===== src/rtl/urv_dmem_bridge_if.sv =====
`default_nettype none
// ============================================================================
// Module      : urv_dmem_bridge_if
// Description : Pipelined Wishbone bus bundle between the uRV data-memory
//               bridge (master) and the system interconnect (slave).
// Revision    : 1.0 - initial release
// ============================================================================
interface urv_dmem_bridge_if;
    logic [31:0] wb_adr_o;
    logic [31:0] wb_dat_o;
    logic [3:0]  wb_sel_o;
    logic        wb_we_o;
    logic        wb_cyc_o;
    logic        wb_stb_o;
    logic [31:0] wb_dat_i;
    logic        wb_ack_i;
    logic        wb_err_i;
    logic        wb_stall_i;

    modport master (
        output wb_adr_o, wb_dat_o, wb_sel_o, wb_we_o, wb_cyc_o, wb_stb_o,
        input  wb_dat_i, wb_ack_i, wb_err_i, wb_stall_i
    );

    modport slave (
        input  wb_adr_o, wb_dat_o, wb_sel_o, wb_we_o, wb_cyc_o, wb_stb_o,
        output wb_dat_i, wb_ack_i, wb_err_i, wb_stall_i
    );
endinterface
`default_nettype wire


===== src/rtl/urv_dmem_bridge.sv =====
`default_nettype none
// ============================================================================
// Module      : urv_dmem_bridge
// Description : uRV execute-stage data-memory responder. Turns single-cycle
//               load/store strobes into pipelined Wishbone master cycles, one
//               outstanding access at a time, with bus-error and timeout
//               reporting back to the core.
// Revision    : 1.0 - initial release
// ============================================================================
module urv_dmem_bridge #(
    parameter int unsigned g_timeout_cycles = 255,
    parameter int unsigned g_posted_stores  = 1
) (
    input  wire logic        clk_i,
    input  wire logic        rst_n_i,

    input  wire logic [31:0] dm_addr_i,
    input  wire logic [31:0] dm_data_s_i,
    input  wire logic [3:0]  dm_data_select_i,
    input  wire logic        dm_load_i,
    input  wire logic        dm_store_i,
    output logic             dm_ready_o,
    output logic [31:0]      dm_data_l_o,
    output logic             dm_load_done_o,
    output logic             dm_store_done_o,
    output logic             dm_bus_error_o,
    output logic [31:0]      dm_err_addr_o,

    urv_dmem_bridge_if.master wb
);

    typedef enum logic [1:0] {
        ST_IDLE = 2'd0,
        ST_REQ  = 2'd1,
        ST_WAIT = 2'd2
    } state_t;

    localparam logic [15:0] c_timeout = g_timeout_cycles[15:0];
    localparam bit          c_posted  = (g_posted_stores != 0);

    state_t      state_q;
    logic [15:0] cnt_q;
    logic [15:0] cnt_d;

    logic [31:0] wb_adr_q;
    logic [31:0] wb_dat_q;
    logic [3:0]  wb_sel_q;
    logic        wb_we_q;
    logic        wb_cyc_q;
    logic        wb_stb_q;

    logic [31:0] data_l_q;
    logic        load_done_q;
    logic        store_done_q;
    logic        bus_error_q;
    logic [31:0] err_addr_q;

    logic        busy;
    logic        resp_ok;
    logic        ack_seen;
    logic        err_seen;
    logic        timeout;
    logic        finish;
    logic        fail;
    logic        is_store_req;

    // Completion decode: a response counts in WAIT, or in REQ once the
    // strobe has actually been taken (stall low).
    always_comb begin
        busy         = (state_q == ST_REQ) || (state_q == ST_WAIT);
        resp_ok      = (state_q == ST_WAIT) || ((state_q == ST_REQ) && !wb.wb_stall_i);
        cnt_d        = cnt_q + 16'd1;
        ack_seen     = resp_ok && wb.wb_ack_i;
        err_seen     = resp_ok && wb.wb_err_i;
        // cnt_q is 0 in the first bus cycle, so the abort fires after
        // exactly g_timeout_cycles cycles spent in REQ/WAIT.
        timeout      = busy && (cnt_d == c_timeout);
        finish       = ack_seen || err_seen || timeout;
        fail         = err_seen || (timeout && !ack_seen);
        is_store_req = dm_store_i && !dm_load_i;
    end

    // Bridge FSM with all bus and core-side outputs registered.
    always_ff @(posedge clk_i) begin
        if (!rst_n_i) begin
            state_q      <= ST_IDLE;
            cnt_q        <= 16'd0;
            wb_adr_q     <= 32'd0;
            wb_dat_q     <= 32'd0;
            wb_sel_q     <= 4'd0;
            wb_we_q      <= 1'b0;
            wb_cyc_q     <= 1'b0;
            wb_stb_q     <= 1'b0;
            data_l_q     <= 32'd0;
            load_done_q  <= 1'b0;
            store_done_q <= 1'b0;
            bus_error_q  <= 1'b0;
            err_addr_q   <= 32'd0;
        end else begin
            load_done_q  <= 1'b0;
            store_done_q <= 1'b0;
            bus_error_q  <= 1'b0;

            case (state_q)
                ST_IDLE: begin
                    if (dm_load_i || dm_store_i) begin
                        wb_adr_q <= dm_addr_i;
                        wb_dat_q <= dm_data_s_i;
                        wb_we_q  <= is_store_req;
                        // The core extracts bytes itself, so loads fetch the full word.
                        wb_sel_q <= is_store_req ? dm_data_select_i : 4'hF;
                        wb_cyc_q <= 1'b1;
                        wb_stb_q <= 1'b1;
                        cnt_q    <= 16'd0;
                        state_q  <= ST_REQ;
                        if (c_posted && is_store_req) begin
                            store_done_q <= 1'b1;
                        end
                    end
                end

                ST_REQ, ST_WAIT: begin
                    cnt_q <= cnt_d;
                    if (finish) begin
                        wb_cyc_q <= 1'b0;
                        wb_stb_q <= 1'b0;
                        state_q  <= ST_IDLE;
                        if (!wb_we_q) begin
                            load_done_q <= 1'b1;
                            data_l_q    <= fail ? 32'd0 : wb.wb_dat_i;
                        end else if (!c_posted) begin
                            store_done_q <= 1'b1;
                        end
                        if (fail) begin
                            bus_error_q <= 1'b1;
                            err_addr_q  <= wb_adr_q;
                        end
                    end else if ((state_q == ST_REQ) && !wb.wb_stall_i) begin
                        wb_stb_q <= 1'b0;
                        state_q  <= ST_WAIT;
                    end
                end

                default: begin
                    wb_cyc_q <= 1'b0;
                    wb_stb_q <= 1'b0;
                    state_q  <= ST_IDLE;
                end
            endcase
        end
    end

    assign dm_ready_o      = (state_q == ST_IDLE);
    assign dm_data_l_o     = data_l_q;
    assign dm_load_done_o  = load_done_q;
    assign dm_store_done_o = store_done_q;
    assign dm_bus_error_o  = bus_error_q;
    assign dm_err_addr_o   = err_addr_q;

    assign wb.wb_adr_o = wb_adr_q;
    assign wb.wb_dat_o = wb_dat_q;
    assign wb.wb_sel_o = wb_sel_q;
    assign wb.wb_we_o  = wb_we_q;
    assign wb.wb_cyc_o = wb_cyc_q;
    assign wb.wb_stb_o = wb_stb_q;

endmodule
`default_nettype wire


===== src/flat_wrapper.sv =====
// flat-port wrapper written by rule: the top's interface ports become plain ports
module urv_dmem_bridge_flat 
#(
    parameter int unsigned g_timeout_cycles = 255,
    parameter int unsigned g_posted_stores  = 1
)
  (clk_i, rst_n_i, dm_addr_i, dm_data_s_i, dm_data_select_i, dm_load_i, dm_store_i, dm_ready_o, dm_data_l_o, dm_load_done_o, dm_store_done_o, dm_bus_error_o, dm_err_addr_o, wb_wb_adr_o, wb_wb_dat_o, wb_wb_sel_o, wb_wb_we_o, wb_wb_cyc_o, wb_wb_stb_o, wb_wb_dat_i, wb_wb_ack_i, wb_wb_err_i, wb_wb_stall_i);
  urv_dmem_bridge_if wb_i ();
  input  wire logic clk_i;
  input  wire logic rst_n_i;
  input  wire logic [31:0] dm_addr_i;
  input  wire logic [31:0] dm_data_s_i;
  input  wire logic [3:0] dm_data_select_i;
  input  wire logic dm_load_i;
  input  wire logic dm_store_i;
  output logic dm_ready_o;
  output logic [31:0] dm_data_l_o;
  output logic dm_load_done_o;
  output logic dm_store_done_o;
  output logic dm_bus_error_o;
  output logic [31:0] dm_err_addr_o;
  output wire logic [$bits(wb_i.wb_adr_o)-1:0] wb_wb_adr_o;
  output wire logic [$bits(wb_i.wb_dat_o)-1:0] wb_wb_dat_o;
  output wire logic [$bits(wb_i.wb_sel_o)-1:0] wb_wb_sel_o;
  output wire logic [$bits(wb_i.wb_we_o)-1:0] wb_wb_we_o;
  output wire logic [$bits(wb_i.wb_cyc_o)-1:0] wb_wb_cyc_o;
  output wire logic [$bits(wb_i.wb_stb_o)-1:0] wb_wb_stb_o;
  input wire logic [$bits(wb_i.wb_dat_i)-1:0] wb_wb_dat_i;
  input wire logic [$bits(wb_i.wb_ack_i)-1:0] wb_wb_ack_i;
  input wire logic [$bits(wb_i.wb_err_i)-1:0] wb_wb_err_i;
  input wire logic [$bits(wb_i.wb_stall_i)-1:0] wb_wb_stall_i;
  assign wb_wb_adr_o = wb_i.wb_adr_o;
  assign wb_wb_dat_o = wb_i.wb_dat_o;
  assign wb_wb_sel_o = wb_i.wb_sel_o;
  assign wb_wb_we_o = wb_i.wb_we_o;
  assign wb_wb_cyc_o = wb_i.wb_cyc_o;
  assign wb_wb_stb_o = wb_i.wb_stb_o;
  assign wb_i.wb_dat_i = wb_wb_dat_i;
  assign wb_i.wb_ack_i = wb_wb_ack_i;
  assign wb_i.wb_err_i = wb_wb_err_i;
  assign wb_i.wb_stall_i = wb_wb_stall_i;
  urv_dmem_bridge #(.g_timeout_cycles(g_timeout_cycles), .g_posted_stores(g_posted_stores)) u_core (.clk_i(clk_i), .rst_n_i(rst_n_i), .dm_addr_i(dm_addr_i), .dm_data_s_i(dm_data_s_i), .dm_data_select_i(dm_data_select_i), .dm_load_i(dm_load_i), .dm_store_i(dm_store_i), .dm_ready_o(dm_ready_o), .dm_data_l_o(dm_data_l_o), .dm_load_done_o(dm_load_done_o), .dm_store_done_o(dm_store_done_o), .dm_bus_error_o(dm_bus_error_o), .dm_err_addr_o(dm_err_addr_o), .wb(wb_i));
endmodule

===== config.mk =====
export PLATFORM = asap7
export DESIGN_NAME = urv_dmem_bridge_flat
export DESIGN_NICKNAME = d
export VERILOG_FILES = /design/src/rtl/urv_dmem_bridge_if.sv /design/src/rtl/urv_dmem_bridge.sv /design/src/flat_wrapper.sv
export SDC_FILE = /design/constraint.sdc
export NUM_CORES = 1
export LEC_CHECK = 0
export ABC_AREA = 1
export BUFFER_PORTS_ARGS = -buffer_cell BUFx2_ASAP7_75t_R
export CAP_MARGIN = 40
export CELL_PAD_IN_SITES_DETAIL_PLACEMENT = 0
export CELL_PAD_IN_SITES_GLOBAL_PLACEMENT = 1
export CORE_AREA = 1 1 16.8 17
export CORNER = TC
export DETAILED_ROUTE_END_ITERATION = 8
export DIE_AREA = 0 0 17.8 18
export GPL_TIMING_DRIVEN = 0
export PLACE_DENSITY = 0.95
export SLEW_MARGIN = 30
export SYNTH_ARGS = -nofsm -noshare
export SYNTH_HDL_FRONTEND = slang
export SYNTH_SLANG_ARGS = --single-unit

===== constraint.sdc =====
# times in ps, capacitances in fF
create_clock -name clk_i -period 740 [get_ports clk_i]
set_clock_uncertainty 10 [all_clocks]
set_input_delay 74 -clock clk_i [delete_from_list [all_inputs] [get_ports clk_i]]
set_output_delay 74 -clock clk_i [all_outputs]
set_load 3 [all_outputs]

[Word level (Yosys, flattened, before mapping)]
Cells that the tools add are included.
Storage, ports and cells
  input bits: 107
  output and inout port bits: 139
  bits in registers: 156
  logic and storage cells: 64
Operators by class
  $add $sub $neg: 1
  equality and inequality tests: 6
  bitwise gates (word level): 1
  reduce and logical (&&, ||, !) cells: 26
  muxes and demuxes: 17
Operators by type and width (number)
  two-way mux 32 bit: 1
  case mux 16 bit (2 select lines): 1
  adder 16 x 1 -> 16 bit (second input constant): 1
  equality test 16 x 8 -> 1 bit (second input constant): 1
  two-way mux 16 bit: 1
  AND reduction 3 bit: 4
  AND reduction 2 bit: 4
  two-way mux 1 bit: 7
  logical AND 1 bit: 6
  logical OR 1 bit: 6
  two-way mux 2 bit: 3
  two-way mux 4 bit: 1
  inequality test 2 x 1 -> 1 bit (second input constant): 2
  case mux 1 bit (2 select lines): 2
  case mux 2 bit (2 select lines): 1
  logical NOT 1 bit: 3
  inequality test 3 x 1 -> 1 bit (second input constant): 1
  equality test 2 x 1 -> 1 bit (second input constant): 1
  equality test 2 bit (second input constant): 1
  logical NOT 2 bit: 1
  nonzero test 2 bit: 1
  OR reduction 2 bit: 1
  inverter 1 bit: 1

[Depth between registers and ports, before layout]
Gate-level depths: netlist (run 1).
  word-level depth: 8
  depth in mapped cells: 13
  depth with buffers taken out: 13

[Least setup slack after synthesis (run 1)]
OpenSTA, ideal clock, no wires.
  path type: register -> register
  from: reg u_core.cnt_q[0]
  to: reg u_core.data_l_q[10], in the netlist u_core.dm_data_l_o[10]
  clock period less this slack: 354.7 ps
  data required time: 708.5 ps
  arrival time: 323.2 ps
  path buffers: 1
  cell stages (with the launch flop): 12
  path slack: 385.3 ps
  setup time: 21.5 ps
  cell sequence: DFFHQNx1 -> NOR2x2 -> NAND2x2 -> NOR2x2 -> AND2x2 -> OAI22x1 -> NOR2x2 -> NAND2x2 -> OAI21x1 -> BUFx6f -> AO21x1 -> AOI21x1
Between the ends
  word-level cells in the longest chain between the ends: 6
  elaborated cells between the ends (all ways): 8
  classes of those cells: add/sub (1); eq/ne (1); mux (1); reduce/logical (5)
Ends and longest elaborated chain
  from (decl): RTL line urv_dmem_bridge.sv:42  | logic [15:0] cnt_q;
  from (signal assigned): RTL line urv_dmem_bridge.sv:123  | cnt_q <= cnt_d;
  adder 16 x 1 -> 16 bit *: RTL line urv_dmem_bridge.sv:72  | cnt_d = cnt_q + 16'd1;
  equality test 16 x 8 -> 1 bit *: RTL line urv_dmem_bridge.sv:77  | timeout = busy && (cnt_d == c_timeout);
  logical AND 1 bit *: RTL line urv_dmem_bridge.sv:77
  logical AND 1 bit: RTL line urv_dmem_bridge.sv:79  | fail = err_seen || (timeout && !ack_seen);
  logical OR 1 bit: RTL line urv_dmem_bridge.sv:79
  two-way mux 32 bit: RTL line urv_dmem_bridge.sv:130  | data_l_q <= fail ? 32'd0 : wb.wb_dat_i;
  to (signal assigned): RTL line urv_dmem_bridge.sv:130
  to (decl): RTL line urv_dmem_bridge.sv:52  | logic [31:0] data_l_q;
Every way passes the cells marked *; elsewhere a longest branch is shown, timed or not.
A chain may end at the register's enable or synchronous reset.

[Worst setup path in the final report (run 1)]
  from: reg u_core.cnt_q[0]
  to: reg u_core.data_l_q[7], in the netlist u_core.dm_data_l_o[7]
The elaborated chain is that of the path after synthesis.

==> results of run 1 <==
metal layers:
metal,wire [microns],track usage,vias to the layer above
M1,-,-,3216
M2,936,0.2012,4168
M3,1099,0.1685,433
M4,204,0.03541,183
M5,168,0.03954,2
M6,0,0,0
M7,0,0,-
final cells by class:
cell class / instances / area share
timing repair buffer: 267 / 0.1418
multi-input combinational: 451 / 0.3618
tap: 116 / 0.02465
inverter: 166 / 0.05355
buffer: 58 / 0.04239
clock inverter: 13 / 0.01987
clock buffer: 19 / 0.02656
sequential: 155 / 0.3294
kinds of logic after synthesis:
kind of cell | synth area share
XOR/XNOR | 0.007559
buffers and inverters | 0.1219
flip-flops | 0.4185
AO/OA/AOI/OAI | 0.3029
AND/OR/NAND/NOR | 0.1492
final timing paths:
| path | end | slack [ps] | cells after the start |
|---|---|---|---|
| min | u_core.dm_data_l_o[6] | 3 | 3 |
| max reg2reg | u_core.dm_data_l_o[7] | 352 | 11 |
| min reg2reg | u_core.dm_err_addr_o[19] | 51 | 3 |
| max | u_core.dm_data_l_o[7] | 352 | 11 |
where the power goes:
part,internal [mW],total (mW),switching (mW)
Combinational,0.158,0.390,0.232
Clock,0.114,0.228,0.114
Sequential,0.334,0.351,0.0166
per-stage QoR:
stage | area, sq um | instances
2_1_floorplan | 108.0 | 830
3_3_place_gp | 129.2 | 1190
3_5_place_dp | 129.2 | 1190
4_1_cts | 135.7 | 1224
5_1_grt | 137.2 | 1245
6_report | 137.2 | 1245
worst reg2reg max path, stage by stage (launching register included):
cell	delay, ps
DFFHQNx1	67
NOR2x2	29
NAND2x2	30
NOR2x2	27
AND2x2	32
OAI22x1	20
NOR2x2	18
NAND2x2	18
OAI21x1	38
BUFx6f	39
AO21x1	25
AOI21x1	13
sequential cells by signal, summed over array words and instances, names as in the netlist:
name	flops
u_core.cnt_q	16
u_core.dm_bus_error_o	1
u_core.dm_data_l_o	32
u_core.dm_err_addr_o	32
u_core.dm_load_done_o	1
u_core.dm_store_done_o	1
u_core.state_q	2
u_core.wb.wb_adr_o	32
u_core.wb.wb_cyc_o	1
u_core.wb.wb_dat_o	32
u_core.wb.wb_sel_o	4
u_core.wb.wb_we_o	1
cell usage in the layout, fill, tap and decap left out, types with 21 or more instances in the layout:
| cell | n |
|---|---|
| DFFHQNx1 | 155 |
| NAND2x1 | 46 |
| AO21x1 | 36 |
| NAND3x1 | 34 |
| OAI21x1 | 37 |
| INVx1 | 162 |
| AOI21x1 | 75 |
| NOR2x1 | 21 |
| OA21x2 | 140 |
| BUFx2 | 311 |
==> impl_metrics.ini, run 1 <==
[detailed_routing]
postRouteAntennaNets = 0
via_per_inst = 6.427
route.detailed.drc = 0
firstDrtPassIters = 3
vias = 8002
wire_per_inst_microns = 1.935
drtIter0Drc = 159
drt-total-wl_mm = 2.409

[placement]
place.gp.congestion = 0.5378
place_ws_ps = 359.1
hpwlAfterDp_mm = 1.863
io_buffer_count = 244

[yosys]
yosysTopAreaCellShare = 0.4185
seq_area_frac_synth = 0.4185
synthArstFlopShare = 0
yosysWarnings = 1
yosysTopAreaCell = DFFHQNx1
synthCells = 830
syn_nets = 937
synth_common_cells = INVx1, DFFHQNx1, OA21x2
synth_most_common_cell = INVx1
synthFlopType = DFFHQNx1
ys_top_cells_by_area = DFFHQNx1, OA21x2, AOI21x1, INVx1, NAND3x1
netlist_area_sq_um = 108.0
syn_avg_cell_area_sq_um = 0.1301
yosysUniqueCellTypes = 34
ys_seq_elements = 155

[grt]
track_usage = 0.09015
grt_pass1_wl_mm = 3.753
grt_pass1_vias = 7571
overflow = 0
grt_max_degree = 17

[finish]
fin_nets = 1223
drive_above_1_share = 0.4783
final.fill_count = 1241
antenna_cells = 0
syn2layout_area_growth_pct = 27.05
regArea_sq_um = 45.20
post-route-util = 0.5557
multiInputGateArea_sq_um = 49.64

[setup_path]
worstPathArrival_ps = 445
critPathLaunchType = flip-flop
crit_chain = NOR2x2, NAND2x2, NOR2x2, AND2x2, OAI22x1, NOR2x2, NAND2x2, OAI21x1, BUFx6f, AO21x1, AOI21x1
critPathMaxFanout = 10
critPathMostFrequentCell = NOR2x2
path_buf_inv = 1
regToRegStartpoint = u_core.cnt_q[0]
end_kind = flip-flop
max_stage_delay_ps = 67
crit_path_top_delay_cell = DFFHQNx1
crit_start = u_core.cnt_q[0]
crit_type = reg2reg
cp_top_family = simple AND/OR/NAND/NOR gates
crit_required_ps = 796

[floorplan]
die_h_microns = 18
placementRows = 58
ios = 246
core_sq_um = 246.9
start_util = 0.4374
fp.dieW_microns = 17.80
fp.dieArea_sq_um = 320.4

[cts]
postCtsHoldBufs = 2
cts_tree = done
cts-buffers-inserted = 17
clockRootBuffer = BUFx4
cts_resized = 0
clk_latency_ps = 89
cts_setup_buffers = 0
clock_sinks = 155
ctsHtreeMaxLevel = 4
cts.clk_slew.worst_paths_ps = 17
clock_path_buffers = 2

[hold_path]
hp-start = wb_wb_dat_i[6]
hold_class = in2reg

[timing]
tns_ps = 0
fmax_mhz = 2575
rsz0062_at_grt = false
drv_slew = 0
fin_crit_ps = 388.4
final.setup.worst_slack_ps = 351.6
finalHoldViolCount = 0
max_slew.worst_pin.slew_ps = 95.00
post-route-period-util = 0.5248
finalSetupViolations = 0
relSlewSlack = 0.7031
worst_hold_slack_ps = 3.409

[status]
outcome = completed

[power_and_ir_drop]
peakVddDrop_mv = 2.925
power.density_mw_per_mm2 = 7062
power_uw = 969.1
leakage_nw = 128.6

[run]
cap_viol_max_count = 0
Note: power is estimated with default switching activity, not from simulation.
==> run 2: changes to the inputs <==
--- a/config.mk
+++ b/config.mk
@@ -10,12 +10,12 @@
 export CAP_MARGIN = 40
 export CELL_PAD_IN_SITES_DETAIL_PLACEMENT = 0
 export CELL_PAD_IN_SITES_GLOBAL_PLACEMENT = 1
-export CORE_AREA = 1 1 16.8 17
+export CORE_AREA = 1 1 18.2 18.4
 export CORNER = TC
 export DETAILED_ROUTE_END_ITERATION = 8
-export DIE_AREA = 0 0 17.8 18
+export DIE_AREA = 0 0 19.2 19.4
 export GPL_TIMING_DRIVEN = 0
-export PLACE_DENSITY = 0.95
+export PLACE_DENSITY = 0.88
 export SLEW_MARGIN = 30
 export SYNTH_ARGS = -nofsm -noshare
 export SYNTH_HDL_FRONTEND = slang
==> constraint.sdc (replaced) <==
# times in ps, capacitances in fF
create_clock -name clk_i -period 320 [get_ports clk_i]
set_clock_uncertainty 10 [all_clocks]
set_input_delay 32 -clock clk_i [delete_from_list [all_inputs] [get_ports clk_i]]
set_output_delay 32 -clock clk_i [all_outputs]
set_load 3 [all_outputs]
==> impl_metrics.ini, run 2 (same netlist as run 1, synthesis figures left out) <==
[grt]
track_usage = 0.09272
grt_pass1_wl_mm = 4.446
grt_pass1_vias = 9233
overflow = 0
grt_max_degree = 17

[timing]
finalHoldViolCount = 0
fmax_mhz = 2801
final.setup.worst_slack_ps = -36.97
drv_slew = 0
fin_crit_ps = 357.0
rsz0062_at_grt = true
finalSetupViolations = 69
max_slew.worst_pin.slew_ps = 95.05
post-route-period-util = 1.116
relSlewSlack = 0.7030

[power_and_ir_drop]
leakage_nw = 153.8
power.density_mw_per_mm2 = 15100
peakVddDrop_mv = 5.217

[setup_path]
end_kind = flip-flop
crit_path_top_delay_cell = DFFHQNx1
crit_type = reg2reg
r2r_cells = 11
crit_chain = INVx1, OR3x1, NAND2x1, AND2x2, BUFx12f, INVx2, AND3x1, BUFx2, BUFx2, NAND2x1, AOI21x1
crit_required_ps = 378
critPathLaunchType = flip-flop
max_stage_delay_ps = 60
rr_endpoint = u_core.dm_data_l_o[20]
critPathMaxFanout = 10
r2r_slack_ps = -37
regToRegStartpoint = u_core.state_q[1]
worstPathArrival_ps = 415

[detailed_routing]
drt-total-wl_mm = 2.818
route.detailed.drc = 0
wire_per_inst_microns = 1.879
firstDrtPassIters = 4
via_per_inst = 6.121
vias = 9181
postRouteAntennaNets = 0
drtIter0Drc = 139

[floorplan]
placementRows = 64
fp.dieArea_sq_um = 372.5
die_h_microns = 19.40
core_sq_um = 296.7
fp.dieW_microns = 19.20
ios = 246
start_util = 0.3640

[status]
violations = negative setup slack
outcome = complete, but fails checks

[run]
cap_viol_max_count = 0

[placement]
hpwlAfterDp_mm = 1.924
place.gp.congestion = 0.5570
io_buffer_count = 244
place_ws_ps = -61.95

[finish]
antenna_cells = 0
post-route-util = 0.5310
drive_above_1_share = 0.5794
syn2layout_area_growth_pct = 45.87
fin_nets = 1466
final_common_cell = BUFx2
mostFrequentLayoutCells = BUFx2, INVx1, DFFHQNx1

[cts]
clockRootBuffer = BUFx4
cts-buffers-inserted = 17
clock_sinks = 155
clock_path_buffers = 2
cts.clk_slew.worst_paths_ps = 20
ctsHtreeMaxLevel = 4
clk_latency_ps = 86
cts_tree = done

[hold_path]
hold_class = in2reg
hold_depth = 5
hp-start = dm_data_s_i[25]
hold_path_end = u_core.wb.wb_dat_o[25]
## run 2: cell count changes in the layout (fill, tap and decap cells not counted), sizes merged
cell / delta
BUF: +245
INV: +1
CKINVDC: -3
## run 2: worst max-delay path by stage
stage / startpoint / endpoint / slack, ps
2_1_floorplan: u_core.cnt_q[0] / u_core.state_q[0] / -33
5_1_grt: u_core.cnt_q[1] / u_core.dm_err_addr_o[24] / -55
4_1_cts: u_core.cnt_q[1] / u_core.dm_err_addr_o[24] / -36
6_report: u_core.state_q[1] / u_core.dm_data_l_o[20] / -37
3_3_place_gp: u_core.cnt_q[3] / u_core.dm_err_addr_o[21] / -59
3_5_place_dp: u_core.cnt_q[3] / u_core.dm_err_addr_o[30] / -62
## run 2: layout make-up
class | count | area, sq um
plain buffers | 57 | 6.299
clock buffers | 21 | 4.330
clock inverters | 11 | 1.779
fillers | 1351 | 139.2
inverters | 166 | 7.436
multi-input cells | 451 | 50.55
flip-flops and latches | 155 | 45.21
well taps | 128 | 3.732
repair buffers | 511 | 38.21
## run 2: worst max-delay path: cells and delay by family, from the launching register on
kind | cells | cell delay, ps
compound gates | 1 | 14
buf+inv | 5 | 141
flops | 1 | 60
simple gates | 5 | 112
## run 2: layer usage
layer	vias up	global-route usage	wire length, microns
M5	2	0.04251	184
M2	4820	0.1895	1025
M1	3696	-	-
M4	183	0.03235	218
M6	0	0	0
M3	480	0.1885	1388
M7	-	0	0
## run 2: power by group
part,switching [mW],internal (mW)
Sequential,0.0382,0.773
Clock,0.257,0.303
Combinational,0.574,0.434
Total,0.869,1.51
## run 2: stage by stage
step / power (mW) / instance area, sq um / hold slack, ps / cells / setup TNS [ps]
CTS: 2.355 / 156.0 / 0.03242 / 1497 / -2185
finish: 2.380 / 157.6 / 5.909 / 1500 / -2180
global placement: 1.733 / 129.6 / 49.16 / 1202 / -3865
detailed placement: 1.737 / 129.6 / 49.26 / 1202 / -4067
floorplan: 1.508 / 108.0 / 31.08 / 830 / -2104
global route: 2.451 / 157.6 / 2.114 / 1500 / -3323
## run 2: what timing repair did
action | in CTS | in global routing
endpoints found under the setup margin | 79 | 84
hold buffers | 240 | 1
pin swaps | 8 | 18
gates resized for setup | 17 | 17
endpoints found under the hold margin | 103 | 2
gates cloned | 4 | 0
setup buffers | 19 | 3
